`src/rtl/zz_irq_ctl_if.sv`:
```
// PC pre-control bundle between the fetch-stage pipeline and the interrupt front end.
// The pipeline (master) supplies requests and status; the controller (slave) returns the PC control.
interface zz_irq_ctl_if #(
    parameter int NSRC = 4
);
    logic            pause;
    logic [NSRC-1:0] irq_req;
    logic            mask_we;
    logic [NSRC-1:0] mask_din;
    logic [31:0]     pc_cur;
    logic            in_dslot;
    logic            ret_i;
    logic [3:0]      pc_prectl;
    logic [31:0]     irq_addr;
    logic [31:0]     zz_spc;
    logic [2:0]      cause;
    logic            in_isr;

    modport master (
        output pause, irq_req, mask_we, mask_din, pc_cur, in_dslot, ret_i,
        input  pc_prectl, irq_addr, zz_spc, cause, in_isr
    );

    modport slave (
        input  pause, irq_req, mask_we, mask_din, pc_cur, in_dslot, ret_i,
        output pc_prectl, irq_addr, zz_spc, cause, in_isr
    );
endinterface

```
`src/rtl/zz_irq_ctl.sv`:
```
// Interrupt front end for the mips789 fetch stage: edge capture, masking, fixed
// priority select and one-shot PC_IRQ hand-off, with nesting blocked until return.
module zz_irq_ctl #(
    parameter int          NSRC       = 4,
    parameter logic [31:0] VEC_BASE   = 32'h0000_0050,
    parameter logic [31:0] VEC_STRIDE = 32'h0000_0010
) (
    input  logic           clock,
    input  logic           rst,
    zz_irq_ctl_if.slave    bus
);
    // PC pre-control codes shared with the next-PC generator (mips789_defs.v)
    localparam logic [3:0] PC_IGN = 4'd1;
    localparam logic [3:0] PC_IRQ = 4'd2;
    localparam logic [3:0] PC_RST = 4'd3;

    localparam logic [1:0] ST_RST  = 2'd0;
    localparam logic [1:0] ST_IDLE = 2'd1;
    localparam logic [1:0] ST_TAKE = 2'd2;
    localparam logic [1:0] ST_ISR  = 2'd3;

    logic [1:0]      state_reg, state_next;
    logic [NSRC-1:0] pending_reg, pending_next;
    logic [NSRC-1:0] mask_reg;
    logic [NSRC-1:0] prev_req_reg;
    logic            gie_reg;
    logic [31:0]     spc_reg;
    logic [31:0]     addr_reg;
    logic [2:0]      cause_reg;

    logic [NSRC-1:0] hit;
    logic [NSRC-1:0] clr;
    logic [2:0]      sel_idx;
    logic            take;

    assign hit  = pending_reg & mask_reg;
    assign take = (state_reg == ST_IDLE) && (|hit) && gie_reg
                  && !bus.pause && !bus.in_dslot;

    // Scan downward so the last match, i.e. the lowest index, wins
    always_comb begin
        sel_idx = 3'd0;
        for (int i = NSRC - 1; i >= 0; i--) begin
            if (hit[i]) sel_idx = 3'(i);
        end
    end

    // A fresh edge on the source being taken re-arms it: set beats clear
    generate
        for (genvar gi = 0; gi < NSRC; gi++) begin : g_pend
            assign clr[gi]          = take && (sel_idx == 3'(gi));
            assign pending_next[gi] = (pending_reg[gi] & ~clr[gi])
                                    | (bus.irq_req[gi] & ~prev_req_reg[gi]);
        end
    endgenerate

    always_comb begin
        state_next = state_reg;
        case (state_reg)
            ST_RST:  state_next = ST_IDLE;
            ST_IDLE: if (take) state_next = ST_TAKE;
            ST_TAKE: if (!bus.pause) state_next = ST_ISR;
            ST_ISR:  if (bus.ret_i && !bus.pause) state_next = ST_IDLE;
            default: state_next = ST_RST;
        endcase
    end

    always_ff @(posedge clock or posedge rst) begin
        if (rst) begin
            state_reg    <= ST_RST;
            pending_reg  <= '0;
            mask_reg     <= '0;
            prev_req_reg <= '0;
            gie_reg      <= 1'b1;
            spc_reg      <= 32'd0;
            addr_reg     <= VEC_BASE;
            cause_reg    <= 3'd0;
        end else begin
            state_reg    <= state_next;
            pending_reg  <= pending_next;
            prev_req_reg <= bus.irq_req;
            if (bus.mask_we) mask_reg <= bus.mask_din;
            if (take) begin
                spc_reg   <= bus.pc_cur;
                cause_reg <= sel_idx;
                addr_reg  <= VEC_BASE + VEC_STRIDE * {29'd0, sel_idx};
                gie_reg   <= 1'b0;
            end else if (state_reg == ST_ISR && bus.ret_i && !bus.pause) begin
                gie_reg   <= 1'b1;
            end
        end
    end

    assign bus.pc_prectl = (state_reg == ST_RST)  ? PC_RST :
                           (state_reg == ST_TAKE) ? PC_IRQ : PC_IGN;
    assign bus.in_isr    = (state_reg == ST_TAKE) || (state_reg == ST_ISR);
    assign bus.zz_spc    = spc_reg;
    assign bus.irq_addr  = addr_reg;
    assign bus.cause     = cause_reg;
endmodule

```
`src/flat_wrapper.sv`:
```
// flat-port wrapper written by rule: the top's interface ports become plain ports
module zz_irq_ctl_flat 
#(
    parameter int          NSRC       = 4,
    parameter logic [31:0] VEC_BASE   = 32'h0000_0050,
    parameter logic [31:0] VEC_STRIDE = 32'h0000_0010
)
  (clock, rst, bus_pause, bus_irq_req, bus_mask_we, bus_mask_din, bus_pc_cur, bus_in_dslot, bus_ret_i, bus_pc_prectl, bus_irq_addr, bus_zz_spc, bus_cause, bus_in_isr);
  zz_irq_ctl_if #(.NSRC(NSRC)) bus_i ();
  input  logic clock;
  input  logic rst;
  input wire logic [$bits(bus_i.pause)-1:0] bus_pause;
  input wire logic [$bits(bus_i.irq_req)-1:0] bus_irq_req;
  input wire logic [$bits(bus_i.mask_we)-1:0] bus_mask_we;
  input wire logic [$bits(bus_i.mask_din)-1:0] bus_mask_din;
  input wire logic [$bits(bus_i.pc_cur)-1:0] bus_pc_cur;
  input wire logic [$bits(bus_i.in_dslot)-1:0] bus_in_dslot;
  input wire logic [$bits(bus_i.ret_i)-1:0] bus_ret_i;
  output wire logic [$bits(bus_i.pc_prectl)-1:0] bus_pc_prectl;
  output wire logic [$bits(bus_i.irq_addr)-1:0] bus_irq_addr;
  output wire logic [$bits(bus_i.zz_spc)-1:0] bus_zz_spc;
  output wire logic [$bits(bus_i.cause)-1:0] bus_cause;
  output wire logic [$bits(bus_i.in_isr)-1:0] bus_in_isr;
  assign bus_i.pause = bus_pause;
  assign bus_i.irq_req = bus_irq_req;
  assign bus_i.mask_we = bus_mask_we;
  assign bus_i.mask_din = bus_mask_din;
  assign bus_i.pc_cur = bus_pc_cur;
  assign bus_i.in_dslot = bus_in_dslot;
  assign bus_i.ret_i = bus_ret_i;
  assign bus_pc_prectl = bus_i.pc_prectl;
  assign bus_irq_addr = bus_i.irq_addr;
  assign bus_zz_spc = bus_i.zz_spc;
  assign bus_cause = bus_i.cause;
  assign bus_in_isr = bus_i.in_isr;
  zz_irq_ctl #(.NSRC(NSRC), .VEC_BASE(VEC_BASE), .VEC_STRIDE(VEC_STRIDE)) u_core (.clock(clock), .rst(rst), .bus(bus_i));
endmodule
```
`config.mk`:
```
export PLATFORM = ihp-sg13g2
export DESIGN_NAME = zz_irq_ctl_flat
export DESIGN_NICKNAME = d
export VERILOG_FILES = /design/src/rtl/zz_irq_ctl_if.sv /design/src/rtl/zz_irq_ctl.sv /design/src/flat_wrapper.sv
export SDC_FILE = /design/constraint.sdc
export NUM_CORES = 1
export LEC_CHECK = 0
export BUFFER_PORTS_ARGS = -buffer_cell sg13g2_buf_2
export CORE_MARGIN = 22
export CORE_UTILIZATION = 47
export DETAILED_ROUTE_END_ITERATION = 10
export GPL_TIMING_DRIVEN = 1
export PLACE_DENSITY = 0.82
export SLEW_MARGIN = 25
export SYNTH_ARGS = -nofsm -noshare
export SYNTH_HDL_FRONTEND = slang
export SYNTH_SLANG_ARGS = --single-unit
```
`constraint.sdc`:
```
create_clock -name clock -period 1.32 [get_ports clock]
set_input_delay 0 -clock clock [delete_from_list [all_inputs] [get_ports clock]]
set_output_delay 0 -clock clock [all_outputs]
set_load 0.01 [all_outputs]
```
==> flow_metrics.env, run 1 <==
export IMPL_worstPathRequired_ns=1.43
export IMPL_die_h_um=138
export IMPL_drc=0
export IMPL_leakage_nw=220
export IMPL_finalSetupViolations=0
export IMPL_dr_wl_metal4_um=155
export IMPL_r2r_start="u_core.pending_reg[0]"
export IMPL_irDropWorstVdd_uv=7610
export IMPL_worstSetupEndpointType="register"
export IMPL_critPathMaxFanout=8
export IMPL_initial_core_util_pct=48.7
export IMPL_p_per_area_mw_per_mm2=507
export IMPL_n_antenna_cell=0
export IMPL_nets=384
export IMPL_finClkSkew_ns=0.00267
export IMPL_antenna_found_initial=0
export IMPL_place_area_sq_mm=0.00492
export IMPL_cts_resized=0
export IMPL_period_share_pct=88.1
export IMPL_metal3WireLength_um=3870
export IMPL_nFillCells=386
export IMPL_core_area_sq_mm=0.00849
export IMPL_worstReg2RegEnd="u_core.bus.zz_spc[5]"
export IMPL_clock_fmax_ghz=0.860
export IMPL_crit_family="buffers and inverters"
export IMPL_run_status="complete, no violations"
export IMPL_largest_reg_flops=32
export IMPL_pin_count=118
export IMPL_clockRootBuffer="buf_4"
export IMPL_final_setup_tns_ns=0
export IMPL_hold_start="bus_pause"
export IMPL_drv_fanout=0
export IMPL_grt_usage_pct=6.60
export IMPL_critPathSlowestCell="dfrbpq_1"
export IMPL_wirelength_metal2_um=4940
export IMPL_taps=0
export IMPL_postRouteAntennaNets=0
export IMPL_via_per_inst=4.89
export IMPL_worstSkewPairLatency_ns=0.23
export IMPL_yosys_warnings=1
export IMPL_synthCells=187
export IMPL_cts_tree="done"
export IMPL_syn_to_final_growth_pct=39.0
export IMPL_grt_pass1_wl_um=13600
export IMPL_rsz0062_at_grt="no"
export IMPL_synth_top_cell_area_share_pct=62.7
export IMPL_holdPathEnd="u_core.state_reg[0]"
export IMPL_synth_top_flop_cell="dfrbpq_1"
export IMPL_final_hold_viol_count=0
export IMPL_slew_headroom_pct=92.5
export IMPL_drt_iter0_markers=41
export IMPL_vias=1659
export IMPL_cts_setup_buffers=0
export IMPL_cts_buffers=9
export IMPL_cts_num_sinks=53
export IMPL_slew_viol_final=0
export IMPL_synthMostInstantiatedCell="dfrbpq_1"
export IMPL_wirelength_um=8960
export IMPL_layout_drive_gt1_share_pct=29.8
export IMPL_synthDistinctLibCells=19
export IMPL_synthTopCellsByCount="53 x dfrbpq_1, 35 x mux2_1, 32 x buf_1"
export IMPL_grt_max_degree=9
export IMPL_clk_pin_slew_ns=0.05
export IMPL_hpwl_um=6810
export IMPL_crit_type="reg2reg"
export IMPL_row_count=24
export IMPL_hold_buffers=42
export IMPL_grt_overflow=0
export IMPL_cpPeakStageDelay_ns=0.19
export IMPL_die_width_um=138
export IMPL_synth_yosys_seq_area_share_pct=62.7
export IMPL_worst_path_buf_inv=3
export IMPL_fin_crit_ns=1.16
export IMPL_cts_buffer_depth=2
export IMPL_yosys_area_top_type="dfrbpq_1"
export IMPL_routabilityCongestion=0.563
export IMPL_start_kind="register"
export IMPL_die_area_sq_mm=0.0190
export IMPL_worstPathCellList="nand2_1 -> nand2_1 -> o21ai_1 -> buf_8 -> buf_8 -> buf_2 -> mux2_1"
export IMPL_arrival_ns=1.27
export IMPL_fin_area_sq_mm=0.00575
export IMPL_rr_worst_depth=7
export IMPL_dr_pass1_iters=4
export IMPL_tightest_slew_ns=0.188
export IMPL_totalPowerFinal_mw=2.92
export IMPL_grt_pass1_vias=1901
export IMPL_wl_per_cell_um=26.4
export IMPL_min_path_cells=3
export IMPL_port_buffers=86
export IMPL_cap_violations=0
export IMPL_htreeDepth=3
export IMPL_r2r_setup_slack_ns=0.16
export IMPL_avgSynthCellArea_sq_um=22.1
export IMPL_worstHoldPathType="in2reg"
export IMPL_ys_ff_latch=53
export IMPL_synth_area_sq_mm=0.00414
export IMPL_synth_area_leaders="dfrbpq_1 63%, mux2_1 15%, buf_1 5.6%"
==> worst max path at each step <==
stage                     startpoint                   end  slack (ns)  depth (start not counted)
6_report       u_core.pending_reg[0]  u_core.bus.zz_spc[5]        0.16                          7
5_1_grt        u_core.pending_reg[0]  u_core.bus.zz_spc[8]        0.08                          7
4_1_cts        u_core.pending_reg[0]  u_core.bus.zz_spc[5]        0.15                          7
3_5_place_dp   u_core.pending_reg[0]  u_core.bus.zz_spc[9]        0.17                          7
3_3_place_gp   u_core.pending_reg[0]  u_core.bus.zz_spc[8]        0.20                          7
2_1_floorplan                    rst   u_core.bus.cause[0]        0.18                          1
==> routing by layer <==
metal   vias up  track usage (%)  share of wire, %
Metal5        -                0                 0
Metal4        0            0.244               1.7
Metal2      731             17.1                55
Metal3       20             9.99                43
Metal1      908                -                 -
==> cell families after synthesis <==
family,after synthesis,share of synthesized area (%)
other,1,0.175
and+or+nand+nor,25,5.57
AOI/OAI and AO/OA,23,5.08
buffers and inverters,50,11.1
DFF,53,62.7
muxes,35,15.3
==> worst register-to-register path: cells and delay by family (launching register included) <==
| kind | cells | stage delay [ns] |
|---|---|---|
| buffers and inverters | 3 | 0.34 |
| DFF | 1 | 0.19 |
| and+or+nand+nor | 2 | 0.19 |
| muxes | 1 | 0.18 |
| AOI/OAI and AO/OA | 1 | 0.15 |
==> area by class of cell <==
type | count | area, sq um | share of cell area [%]
tie cells | 31 | 225 | 3.91
multi-input cells | 83 | 1080 | 18.7
clock inverters | 3 | 16.3 | 0.284
repair buffers | 146 | 1630 | 28.4
inverters | 14 | 76.2 | 1.32
flip-flops and latches | 53 | 2600 | 45.1
clock buffers | 9 | 131 | 2.27
==> power by group <==
part | switching [mW] | internal [mW] | total, mW
Sequential | 0.00707 | 2.13 | 2.14
Combinational | 0.0884 | 0.120 | 0.209
Clock | 0.311 | 0.258 | 0.569
==> through the flow <==
stage                     setup slack (ns)  hold slack [ns]  util (%)  cells
after floorplan                      0.184           0.0322         -    217
after global placement               0.199           0.0976      57.9    285
after detailed placement             0.173            0.100      57.9    285
after CTS                            0.154          0.00898      67.8    339
after global routing                0.0795          0.00701      67.8    339
final                                0.157           0.0155      67.8    339
==> placed cells by master (no fill, tap or decap), drive strengths merged <==
master       Yosys  layout
and3             1       1
nand2           13      13
mux2            35      35
or2              1       1
dlygate4sd3      0      42
nand2b           1       1
buf             36     113
nor3             1       1
nor4             1       1
inv             14      17
a22oi            1       1
nand3            3       3
a21oi            7       7
or4              1       1
tielo            1      31
and2             3       3
dfrbpq          53      53
o21ai           15      15
Power figures use the tool's default switching activity.
==> inputs of run 2 (changes only) <==
ABC_AREA = 1   (was default)
CORE_UTILIZATION = 48   (was 47)
PLACE_DENSITY = default   (was 0.82)
PLACE_DENSITY_LB_ADDON = 0.05   (was default)
SETUP_SLACK_MARGIN = 0.05   (was default)
==> flow_metrics.env, run 2 <==
export IMPL_layout_drive_gt1_share_pct=27.4
export IMPL_routabilityCongestion=0.575
export IMPL_drv_fanout=0
export IMPL_cts_resized=0
export IMPL_slew_viol_final=0
export IMPL_ys_ff_latch=53
export IMPL_run_status="complete, no violations"
export IMPL_worstHoldPathType="in2reg"
export IMPL_drc=0
export IMPL_pin_count=118
export IMPL_irDropWorstVdd_uv=26500
export IMPL_arrival_ns=1.31
export IMPL_row_count=24
export IMPL_swShare_pct=23.1
export IMPL_ff_latch_area_sq_mm=0.00260
export IMPL_crit_family="buffers and inverters"
export IMPL_totalPowerFinal_mw=5.04
export IMPL_synth_area_sq_mm=0.00426
export IMPL_path_common_cell="dlygate4sd3_1"
export IMPL_slew_headroom_pct=91.0
export IMPL_worst_path_buf_inv=4
export IMPL_worstSkewPairLatency_ns=0.23
export IMPL_clock_fmax_ghz=0.832
export IMPL_synth_yosys_seq_area_share_pct=60.9
export IMPL_multi_input_area_sq_mm=0.00103
export IMPL_start_kind="input pin"
export IMPL_nFillCells=412
export IMPL_clockPowerShare_pct=11.5
export IMPL_synthDistinctLibCells=18
export IMPL_wirelength_um=9230
export IMPL_final_common_cell="buf_2"
export IMPL_tightest_slew_ns=0.226
export IMPL_port_buffers=86
export IMPL_via_per_inst=4.64
export IMPL_p_per_area_mw_per_mm2=856
export IMPL_synth_area_leaders="dfrbpq_1 61%, o21ai_1 9.2%, nand2_1 7.3%"
export IMPL_syn_to_final_growth_pct=38.1
export IMPL_p_int_mw=3.88
export IMPL_die_width_um=138
export IMPL_taps=0
export IMPL_dr_pass1_iters=6
export IMPL_grt_pass1_vias=2044
export IMPL_finClkSkew_ns=0.00349
export IMPL_yosys_area_top_type="dfrbpq_1"
export IMPL_antenna_found_initial=0
export IMPL_grt_max_degree=9
export IMPL_cts_buffers=9
export IMPL_nets=454
export IMPL_synthTopCellsByCount="53 x dfrbpq_1, 44 x inv_1, 43 x nand2_1, 43 x o21ai_1, 31 x buf_1"
export IMPL_switching_power_mw=1.16
export IMPL_yosys_warnings=1
export IMPL_metal3WireLength_um=3920
export IMPL_synth_top_flop_cell="dfrbpq_1"
export IMPL_power_frac_comb_pct=25.6
export IMPL_wirelength_metal2_um=5110
export IMPL_placed_cells=354
export IMPL_final_setup_tns_ns=0
export IMPL_worstPathCellList="dlygate4sd3_1 -> buf_2 -> nand2_1 -> dlygate4sd3_1 -> o21ai_1 -> dlygate4sd3_1"
export IMPL_wl_per_cell_um=22.6
export IMPL_hold_buffers=42
export IMPL_final_hold_viol_count=0
export IMPL_grt_pass1_wl_um=13900
export IMPL_final_cell_mix="91 x buf_2, 53 x dfrbpq_1, 47 x inv_1"
export IMPL_die_area_sq_mm=0.0191
export IMPL_die_h_um=138
export IMPL_initial_core_util_pct=49.9
export IMPL_cpPeakStageDelay_ns=0.39
export IMPL_fin_crit_ns=1.20
export IMPL_synth_top_cell_area_share_pct=60.9
export IMPL_grt_usage_pct=6.74
export IMPL_rsz0062_at_grt="no"
export IMPL_period_share_pct=91.1
export IMPL_dr_wl_metal4_um=198
export IMPL_htreeDepth=3
export IMPL_synthMostInstantiatedCell="dfrbpq_1"
export IMPL_cts_setup_buffers=0
export IMPL_core_area_sq_mm=0.00853
export IMPL_clk_pin_slew_ns=0.05
export IMPL_fin_cells=409
export IMPL_cts_buffer_depth=2
export IMPL_avgSynthCellArea_sq_um=16.6
export IMPL_finalSetupViolations=0
export IMPL_synthCells=256
export IMPL_clockRootBuffer="buf_4"
export IMPL_n_antenna_cell=0
export IMPL_cts_num_sinks=53
export IMPL_cts_tree="done"
export IMPL_hpwl_um=7140
export IMPL_postRouteAntennaNets=0
export IMPL_crit_type="in2reg"
export IMPL_worstSetupEndpointType="register"
export IMPL_critPathMaxFanout=5
export IMPL_vias=1899
export IMPL_seq_power_share_pct=62.8
export IMPL_cap_violations=0
export IMPL_critPathSlowestCell="dlygate4sd3_1"
export IMPL_top_layer_used="Metal4"
export IMPL_grt_overflow=0
export IMPL_largest_reg_flops=32
export IMPL_hold_slack_ns=0.0302
export IMPL_worstPathRequired_ns=1.43
export IMPL_leakage_nw=208
export IMPL_drt_iter0_markers=66
[run 2: worst register-to-register path: cells and delay by family, from the launching register on]
family,cells,stage delay [ns]
buffers and inverters,3,0.40
and+or+nand+nor,4,0.37
DFF,1,0.20
AOI/OAI and AO/OA,1,0.04
[run 2: final timing paths]
kind | startpoint | endpoint | slack (ns) | depth (start not counted)
setup / recovery | bus_mask_we | u_core.mask_reg[0] | 0.12 | 6
hold / removal | bus_pause | u_core.gie_reg | 0.03 | 3
setup reg to reg | u_core.state_reg[0] | u_core.bus.zz_spc[4] | 0.19 | 8
hold reg to reg | u_core.prev_req_reg[0] | u_core.pending_reg[0] | 0.27 | 1
max in group asynchronous | rst | u_core.prev_req_reg[2] | 0.82 | 4
min in group asynchronous | rst | u_core.bus.zz_spc[7] | 0.05 | 2
[run 2: stage by stage]
stage                     utilization [%]  setup slack, ns  instance area (sq um)
final                                69.0            0.118                   5890
after global routing                 69.0           0.0811                   5890
after CTS                            68.8            0.179                   5870
after detailed placement             59.0            0.191                   5040
after global placement               59.0            0.240                   5040
after floorplan                         -            0.184                   4480
[run 2: kinds of logic after synthesis]
family                 share of synthesized area (%)
buffers and inverters                           14.8
AND/OR/NAND/NOR                                 13.5
AO/OA/AOI/OAI                                   9.37
multiplexers                                    1.28
other                                          0.170
flip-flops                                      60.9
[run 2: area by class of cell]
class | count | share of cell area [%]
inverter | 45 | 4.19
clock buffer | 9 | 2.22
timing repair buffer | 150 | 27.9
multi-input combinational | 118 | 17.4
tie | 31 | 3.82
clock inverter | 3 | 0.277
sequential | 53 | 44.1
[run 2: routing by layer]
| layer | up-vias | track usage [%] |
|---|---|---|
| Metal1 | 1065 | - |
| Metal2 | 816 | 17.1 |
| Metal3 | 18 | 10.3 |
| Metal4 | 0 | 0.438 |
| Metal5 | - | 0 |
[run 2: power groups by stage]
stage | Combinational [mW] | Clock [mW] | Sequential [mW]
after floorplan | 0.554 | 0 | 3.29
after global placement | 1.22 | 0 | 3.18
after detailed placement | 1.24 | 0 | 3.19
after CTS | 1.32 | 0.610 | 3.17
after global routing | 1.45 | 0.659 | 3.21
final | 1.29 | 0.581 | 3.16
